$ cat src/rtl/axis_tpg_pkg.sv
// Shared types for the AXI-Stream burst arbiter: FSM state encoding
// and the index-width helper used by the top and the round-robin picker.
package axis_tpg_pkg;

  typedef enum logic {
    IDLE  = 1'b0,
    GRANT = 1'b1
  } state_e;

  // Width of a source index; never below one bit.
  function automatic int idx_w(input int n);
    return (n > 1) ? $clog2(n) : 1;
  endfunction

endpackage

$ cat src/rtl/axis_rr_select.sv
// Round-robin picker: first requesting source after last_idx, wrapping.
// Purely combinational; found is low when no source requests.
module axis_rr_select
  import axis_tpg_pkg::*;
#(
  parameter  int NUM_SRC = 4,
  localparam int IDX_W   = idx_w(NUM_SRC)
) (
  input  logic [NUM_SRC-1:0] req,
  input  logic [IDX_W-1:0]   last_idx,
  output logic [IDX_W-1:0]   next_idx,
  output logic               found
);

  // Scan last_idx+1 .. last_idx+NUM_SRC modulo NUM_SRC, keep the first hit.
  always_comb begin
    int j;
    j        = 0;
    next_idx = last_idx;
    found    = 1'b0;
    for (int i = 1; i <= NUM_SRC; i++) begin
      j = int'(last_idx) + i;
      if (j >= NUM_SRC) j = j - NUM_SRC;
      if (!found && req[j]) begin
        found    = 1'b1;
        next_idx = IDX_W'(j);
      end
    end
  end

endmodule

$ cat src/rtl/axis_burst_arbiter.sv
// AXI-Stream N:1 packet arbiter, round-robin, bursts capped at MAX_BURST.
// Optional m_axis_tdest output when AXIS_BURST_ARBITER_TDEST_EN is defined.
module axis_burst_arbiter
  import axis_tpg_pkg::*;
#(
  parameter  int NUM_SRC            = 4,
  parameter  int M_AXIS_TDATA_WIDTH = 32,
  parameter  int MAX_BURST          = 16,
  localparam int IDX_W              = idx_w(NUM_SRC),
  localparam int DW                 = M_AXIS_TDATA_WIDTH
) (
  input  logic                  m_axis_aclk,
  input  logic                  m_axis_areset,
  input  logic                  enable,
  input  logic [NUM_SRC*DW-1:0] s_axis_tdata,
  input  logic [NUM_SRC-1:0]    s_axis_tvalid,
  input  logic [NUM_SRC-1:0]    s_axis_tlast,
  output logic [NUM_SRC-1:0]    s_axis_tready,
  output logic [DW-1:0]         m_axis_tdata,
  output logic                  m_axis_tvalid,
  output logic                  m_axis_tlast,
  input  logic                  m_axis_tready,
  output logic [IDX_W-1:0]      grant_idx,
  output logic                  busy
`ifdef AXIS_BURST_ARBITER_TDEST_EN
  ,
  output logic [IDX_W-1:0]      m_axis_tdest
`endif
);

  localparam logic [15:0] LAST_CNT = 16'(MAX_BURST - 1);

  state_e           state_q, state_d;
  logic [IDX_W-1:0] grant_idx_q, grant_idx_d;
  logic [15:0]      beat_cnt_q, beat_cnt_d;
  logic [IDX_W-1:0] rr_idx;
  logic             rr_found;
  logic             hs;

  axis_rr_select #(
    .NUM_SRC (NUM_SRC)
  ) u_rr (
    .req      (s_axis_tvalid),
    .last_idx (grant_idx_q),
    .next_idx (rr_idx),
    .found    (rr_found)
  );

  // Datapath mux: granted source passes straight through, others held off.
  always_comb begin
    m_axis_tdata  = '0;
    m_axis_tvalid = 1'b0;
    m_axis_tlast  = 1'b0;
    s_axis_tready = '0;
    if (state_q == GRANT) begin
      m_axis_tdata  = s_axis_tdata[int'(grant_idx_q)*DW +: DW];
      m_axis_tvalid = s_axis_tvalid[grant_idx_q];
      m_axis_tlast  = s_axis_tlast[grant_idx_q] |
                      (beat_cnt_q == LAST_CNT);
      s_axis_tready[grant_idx_q] = m_axis_tready;
    end
  end

  assign hs = m_axis_tvalid & m_axis_tready;

  // Next-state: arbitrate in IDLE, count beats and release on tlast in GRANT.
  always_comb begin
    state_d     = state_q;
    grant_idx_d = grant_idx_q;
    beat_cnt_d  = beat_cnt_q;
    unique case (state_q)
      IDLE: begin
        if (enable && rr_found) begin
          state_d     = GRANT;
          grant_idx_d = rr_idx;
          beat_cnt_d  = '0;
        end
      end
      GRANT: begin
        if (hs) begin
          beat_cnt_d = beat_cnt_q + 16'd1;
          if (m_axis_tlast) state_d = IDLE;
        end
      end
    endcase
  end

  // State registers; reset points grant_idx at the last source so source 0 goes first.
  always_ff @(posedge m_axis_aclk) begin
    if (m_axis_areset) begin
      state_q     <= IDLE;
      grant_idx_q <= IDX_W'(NUM_SRC - 1);
      beat_cnt_q  <= '0;
    end else begin
      state_q     <= state_d;
      grant_idx_q <= grant_idx_d;
      beat_cnt_q  <= beat_cnt_d;
    end
  end

  assign grant_idx = grant_idx_q;
  assign busy      = (state_q == GRANT);

`ifdef AXIS_BURST_ARBITER_TDEST_EN
  assign m_axis_tdest = busy ? grant_idx_q : '0;
`endif

endmodule

$ cat config.mk
export PLATFORM = ihp-sg13g2
export DESIGN_NAME = axis_burst_arbiter
export DESIGN_NICKNAME = d
export VERILOG_FILES = /design/src/rtl/axis_tpg_pkg.sv /design/src/rtl/axis_rr_select.sv /design/src/rtl/axis_burst_arbiter.sv
export SDC_FILE = /design/constraint.sdc
export NUM_CORES = 1
export LEC_CHECK = 0
export ABC_AREA = 1
export BUFFER_PORTS_ARGS = -buffer_cell sg13g2_buf_4
export CORE_MARGIN = 24
export CORE_UTILIZATION = 45
export DETAILED_ROUTE_END_ITERATION = 10
export PLACE_DENSITY = 0.86
export SLEW_MARGIN = 15
export SYNTH_ARGS = -nofsm -noshare
export SYNTH_HDL_FRONTEND = slang
export SYNTH_SLANG_ARGS = --single-unit
export TNS_END_PERCENT = 30
$ cat constraint.sdc
create_clock -name m_axis_aclk -period 2.1 [get_ports m_axis_aclk]
set_input_delay 0.63 -clock m_axis_aclk [delete_from_list [all_inputs] [get_ports m_axis_aclk]]
set_output_delay 0.63 -clock m_axis_aclk [all_outputs]
set_load 0.005 [all_outputs]
==> impl_metrics.env, run 1 <==
export IMPL_status="finished, final reports clean"
export IMPL_r2r_start="grant_idx[0]"
export IMPL_io_pins=181
export IMPL_drt_iter0_markers=363
export IMPL_worst_path_max_delay_cell="dfrbpq_1"
export IMPL_synth_top_area_frac=0.2805
export IMPL_period_share=0.9471
export IMPL_syn_avg_cell_area_sq_um=11.65
export IMPL_ys_seq_elements=19
export IMPL_metal3_wirelength_mm=6.951
export IMPL_synthCells=285
export IMPL_cp_required_ns=1.47
export IMPL_tns_ns=0
export IMPL_wl_metal4_mm=1.354
export IMPL_rows=22
export IMPL_globalRouteOverflowTotal=0
export IMPL_syn2layout_area_growth_pct=88.47
export IMPL_final_util=0.8807
export IMPL_rsz0062_at_grt="no"
export IMPL_die_w_um=133.9
export IMPL_start_kind="flip-flop"
export IMPL_taps=0
export IMPL_synth_flop_cell="dfrbpq_1"
export IMPL_netlist_area_sq_um=3320
export IMPL_arrival_ns=1.36
export IMPL_ant_nets=0
export IMPL_drt_pass1_iterations=5
export IMPL_die_height_um=133.9
export IMPL_cts_root_buf="buf_4"
export IMPL_ys_types=24
export IMPL_yosysTopAreaCell="dfrbpq_1"
export IMPL_start_util=0.4673
export IMPL_fin_skew_ns=0.003201
export IMPL_viasPerCell=6.286
export IMPL_worstSetupEndpointType="output pin"
export IMPL_fmax_mhz=502.8
export IMPL_vias=3162
export IMPL_critPathKind="flip-flop to output pin"
export IMPL_min_period_ns=1.989
export IMPL_worst_slew_pin_slew_ns=0.2357
export IMPL_dpl_hpwl_mm=15.49
export IMPL_hold_buffers=0
export IMPL_path_max_fanout=8
export IMPL_p_per_area_nw_per_um2=237.2
export IMPL_routed_wl_mm=17.15
export IMPL_finalSetupViolations=0
export IMPL_ir_drop_uv=2032
export IMPL_final_layout_size_suffix_gt1_frac=0.3976
export IMPL_final_nets=644
export IMPL_min_delay_start="beat_cnt_q[3]"
export IMPL_cts_tree="built"
export IMPL_max_cap_violations=0
export IMPL_metal2Wirelength_mm=8.805
export IMPL_final_max_slew_violation_count=0
export IMPL_numCtsBuffers=5
export IMPL_n_antenna_cell=0
export IMPL_grt_pass1_wl_mm=23.78
export IMPL_drv_fanout=0
export IMPL_htreeDepth=2
export IMPL_path_cells="inv_1, nor2_2, buf_8, buf_1, a22oi_1, a21oi_1, buf_4"
export IMPL_routabilityCongestion=0.6861
export IMPL_clkTransAtPathRegs_ns=0.04
export IMPL_hold_path_class="flip-flop to flip-flop"
export IMPL_synthTopCellsByArea="dfrbpq_1 28%, a22oi_1 22%, a21oi_1 14%"
export IMPL_antenna_found_initial=0
export IMPL_grt_use_total=0.1258
export IMPL_io_buffers=180
export IMPL_avgRoutedWirePerCell_um=34.09
export IMPL_coreArea_sq_um=7105
export IMPL_grt_start_max_net_pins=9
export IMPL_power_leakage_nw=124.1
export IMPL_finalHoldViolCount=0
export IMPL_drc=0
export IMPL_grt_pass1_vias=2875
export IMPL_synth_warnings=1
export IMPL_yosysSeqAreaShare=0.2805
export IMPL_die_area_sq_um=17930
export IMPL_cpPeakStageDelay_ns=0.26
export IMPL_cts_sinks=19
export IMPL_startpoint="grant_idx[0]"
export IMPL_clk_latency_ns=0.18
export IMPL_cts_buffer_depth=2
export IMPL_max_slew_margin=0.9060
-- what timing repair did --
item | in CTS | in global routing
setup buffers | 0 | 4
endpoints found under the setup margin | 0 | 1
gates resized for setup | 0 | 0
-- cells by family (layout without fill, tap and decap cells) --
family | after synthesis | count (layout) | synth area share
AOI/OAI and AO/OA | 133 | 133 | 0.4023
buffers and inverters | 40 | 240 | 0.07984
DFF | 19 | 19 | 0.2805
other | 1 | 19 | 0.002187
and+or+nand+nor | 92 | 92 | 0.2352
-- cells in the mapped netlist, types with 2 or more instances --
cell type	count
a21oi_1	51
a22oi_1	67
buf_1	15
buf_2	2
dfrbpq_1	19
inv_1	20
inv_2	2
nand2_1	30
nand2_2	2
nand3_1	9
nand3b_1	3
nand4_1	2
nor2_1	21
nor2_2	4
nor2b_1	10
nor3_1	6
nor4_1	3
o21ai_1	13
-- cell type report --
cell class                      count  area (sq um)
Timing Repair Buffer              212          2870
Multi-Input combinational cell    225          2117
Sequential cell                    19         930.8
Fill cell                         246         847.3
Tie cell                           19         137.9
Inverter                           22         123.4
Clock buffer                        5         72.58
Clock inverter                      1         5.443
-- worst max-delay path, delay by kind of cell (launching register included) --
kind	cells	cell delay, ns
compound gates	2	0.22
buf+inv	4	0.52
flops	1	0.26
simple gates	1	0.16
-- power by group --
group | switching, mW | internal, mW
logic | 0.406 | 0.392
registers | 0.0160 | 0.504
clock network | 0.0773 | 0.0888
-- flip-flops by register name (all words and copies together), names as in the netlist --
name	cells
grant_idx	2
busy	1
beat_cnt_q	16
-- layer usage --
metal,vias to the layer above,track usage,share of wire
Metal1,1487,-,-
Metal2,1496,0.3423,0.51
Metal3,175,0.1751,0.41
Metal4,4,0.007033,0.079
Metal5,-,0,0.0020
-- placed cells by master (no fill, tap or decap), types with 2 or more instances in the layout --
master    count
buf_4       185
a22oi_1      67
a21oi_1      51
nand2_1      30
buf_1        26
inv_1        21
nor2_1       21
dfrbpq_1     19
tiehi        19
o21ai_1      13
nor2b_1      10
nand3_1       9
nor3_1        6
buf_2         5
nor2_2        4
nor4_1        3
nand3b_1      3
inv_2         2
nand4_1       2
nand2_2       2
-- final timing paths --
check                     end  slack, ns  cells after the start
max          m_axis_tdata[14]       0.11                      7
min             beat_cnt_q[3]       0.28                      2
max reg2reg    beat_cnt_q[11]       0.30                     14
min reg2reg     beat_cnt_q[3]       0.28                      2
-- per-stage QoR --
step                power, mW  cells  setup slack (ns)  area (sq um)  hold slack [ns]
finish                  1.485    503            0.1110          6258           0.2845
floorplan              0.8697    303            0.4946          3451           0.2617
global placement        1.277    493            0.2515          6151           0.2745
detailed placement      1.302    493            0.1643          6151           0.2796
CTS                     1.470    499            0.1216          6229           0.2894
global route            1.570    503          0.005343          6258           0.2995
No activity file was read; power rests on OpenSTA's default activity.
==> run 2: changes to the inputs <==
Settings changed: PLACE_DENSITY 0.86 to 0.84, SYNTH_HIERARCHICAL from default to 1.
==> run 2 against run 1 <==
Clock power about the same. Sequential power shrank 3%. Synthesized cell count is 6.0% higher. Fmax up 1.0%. Via count decreased by 1.0%. Critical path type unchanged.
==> impl_metrics.env, run 2 <==
export IMPL_dpl_hpwl_mm=15.55
export IMPL_ctsResizeCount=0
export IMPL_max_cap_violations=0
export IMPL_synth_flop_cell="dfrbpq_1"
export IMPL_synthCells=302
export IMPL_crit_end="m_axis_tdata[31]"
export IMPL_arrival_ns=1.34
export IMPL_routabilityCongestion=0.7144
export IMPL_cts_sinks=19
export IMPL_final_max_slew_violation_count=0
export IMPL_synth_xor_xnor_area_share=0.01227
export IMPL_globalRouteOverflowTotal=0
export IMPL_syn_avg_cell_area_sq_um=11.76
export IMPL_vias=3130
export IMPL_period_share=0.9377
export IMPL_hold_worst_slack_ns=0.3223
export IMPL_die_area_sq_um=18720
export IMPL_n_antenna_cell=0
export IMPL_drv_fanout=0
export IMPL_internal_power_mw=0.9372
export IMPL_ant_nets=0
export IMPL_routed_wl_mm=17.10
export IMPL_grt_pass1_wl_mm=24.53
export IMPL_min_period_ns=1.969
export IMPL_critPathKind="flip-flop to output pin"
export IMPL_layout_commonest_cell="buf_4"
export IMPL_antenna_found_initial=0
export IMPL_cts_setup_buffers=0
export IMPL_place_ws_ns=0.2031
export IMPL_rsz0062_at_grt="no"
export IMPL_io_buffers=180
export IMPL_taps=0
export IMPL_max_slew_margin=0.9222
export IMPL_p_clk_frac=0.121
export IMPL_synth_top_cells_by_count="69 x a22oi_1, 46 x a21oi_1, 30 x inv_1, 25 x nand2_1, 24 x nor2_1"
export IMPL_worst_slew_pin_slew_ns=0.1950
export IMPL_tns_ns=0
export IMPL_worst_slack_ns=0.1308
export IMPL_p_per_area_nw_per_um2=213.4
export IMPL_worstSetupEndpointType="output pin"
export IMPL_fmax_mhz=507.8
export IMPL_start_kind="flip-flop"
export IMPL_grt_use_total=0.1178
export IMPL_finalSetupViolations=0
export IMPL_largest_register_ffs=16
export IMPL_ir_drop_uv=2774
export IMPL_drt_pass1_iterations=4
export IMPL_synthTopCellsByArea="dfrbpq_1 26%, a22oi_1 21%, a21oi_1 12%"
export IMPL_pwr_share_comb=0.511
export IMPL_final_nets=662
export IMPL_clkTransAtPathRegs_ns=0.04
export IMPL_power_switching_mw=0.4351
export IMPL_hold_path_class="flip-flop to flip-flop"
export IMPL_path_max_fanout=8
export IMPL_syn2layout_area_growth_pct=81.09
export IMPL_grt_start_max_net_pins=9
export IMPL_synth_top_area_frac=0.2623
export IMPL_status="finished, final reports clean"
export IMPL_synth_simple_area_share=0.2598
export IMPL_synth_compound_area_frac=0.3582
export IMPL_netlist_area_sq_um=3551
export IMPL_top_register="beat_cnt_q"
export IMPL_die_w_um=136.8
export IMPL_cp_required_ns=1.47
export IMPL_synth_comb_area_leader="compound AO/OA/AOI/OAI gates"
export IMPL_r2r_start="grant_idx[0]"
export IMPL_r2r_slack_ns=0.26
export IMPL_final_layout_size_suffix_gt1_frac=0.4031
export IMPL_die_height_um=136.8
export IMPL_coreArea_sq_um=7385
export IMPL_r2r_end="beat_cnt_q[4]"
export IMPL_startpoint="grant_idx[1]"
export IMPL_drt_iter0_markers=275
export IMPL_cts_buffer_depth=2
export IMPL_pwr_share_seq=0.369
export IMPL_ys_seq_elements=19
export IMPL_reg2reg_depth=15
export IMPL_htreeDepth=2
export IMPL_io_pins=181
export IMPL_yosysSeqAreaShare=0.2623
export IMPL_clk_latency_ns=0.19
export IMPL_cts_root_buf="buf_4"
export IMPL_fin_skew_ns=0.007858
export IMPL_start_util=0.4808
export IMPL_numCtsBuffers=5
export IMPL_avgRoutedWirePerCell_um=32.82
export IMPL_yosysTopAreaCell="dfrbpq_1"
export IMPL_power_share_switching=0.3170
export IMPL_muxShareOfSynthArea=0
export IMPL_finalHoldViolCount=0
export IMPL_ys_types=30
export IMPL_most_common_layout_cells="185 x buf_4, 69 x a22oi_1, 46 x a21oi_1"
export IMPL_viasPerCell=6.008
export IMPL_power_leakage_nw=126.7
export IMPL_yosysMostFrequentCell="a22oi_1"
export IMPL_synth_warnings=4
export IMPL_rows=22
export IMPL_cts_tree="built"
export IMPL_hold_buffers=0
export IMPL_drc=0
export IMPL_grt_pass1_vias=2998
==> run 2: final cells by class <==
type | count | area (sq um)
Timing Repair Buffer | 212 | 2849
Multi-Input combinational cell | 232 | 2239
Fill cell | 284 | 954.4
Sequential cell | 19 | 930.8
Inverter | 33 | 196.0
Tie cell | 19 | 137.9
Clock buffer | 5 | 72.58
Clock inverter | 1 | 5.443
==> run 2: cell families (layout without fill, tap and decap cells) <==
kind of cell              Yosys count  in the layout
xor gates and xnor gates            3              3
buffers and inverters              50            251
other                               1             19
AOI/OAI and AO/OA                 125            125
DFF                                19             19
and+or+nand+nor                   104            104
==> run 2: metrics by stage <==
stage	total power [mW]	instances	instance area, sq um	utilization
2_1_floorplan	0.8353	320	3681	-
5_1_grt	1.440	521	6430	0.8708
3_5_place_dp	1.201	515	6352	0.8602
6_report	1.372	521	6430	0.8708
3_3_place_gp	1.175	515	6352	0.8602
4_1_cts	1.364	521	6430	0.8708
==> run 2: worst max-delay path: stages, from the launching register on <==
cell,delay [ns]
dfrbpq_1,0.20
inv_1,0.07
nand2_1,0.11
inv_1,0.13
buf_2,0.16
buf_2,0.15
a22oi_1,0.08
a21oi_1,0.12
buf_4,0.12
==> run 2: how the worst min path moves through the flow <==
stage | start | endpoint | cells past startpoint
CTS | beat_cnt_q[11] | beat_cnt_q[11] | 2
global route | beat_cnt_q[3] | beat_cnt_q[3] | 2
floorplan | beat_cnt_q[4] | beat_cnt_q[4] | 2
detailed placement | beat_cnt_q[4] | beat_cnt_q[4] | 2
finish | beat_cnt_q[3] | beat_cnt_q[3] | 2
global placement | beat_cnt_q[4] | beat_cnt_q[4] | 2
==> run 2: power groups by stage <==
stage	registers, mW	clock network, mW	logic (mW)
CTS	0.506	0.166	0.691
floorplan	0.516	0	0.320
detailed placement	0.512	0	0.689
global placement	0.512	0	0.663
finish	0.506	0.165	0.701
global route	0.507	0.183	0.750
==> run 2: routing by layer <==
metal,global-route usage,wire (um)
Metal3,0.2096,8636
Metal5,0,2
Metal2,0.2634,7899
Metal4,0.003556,562
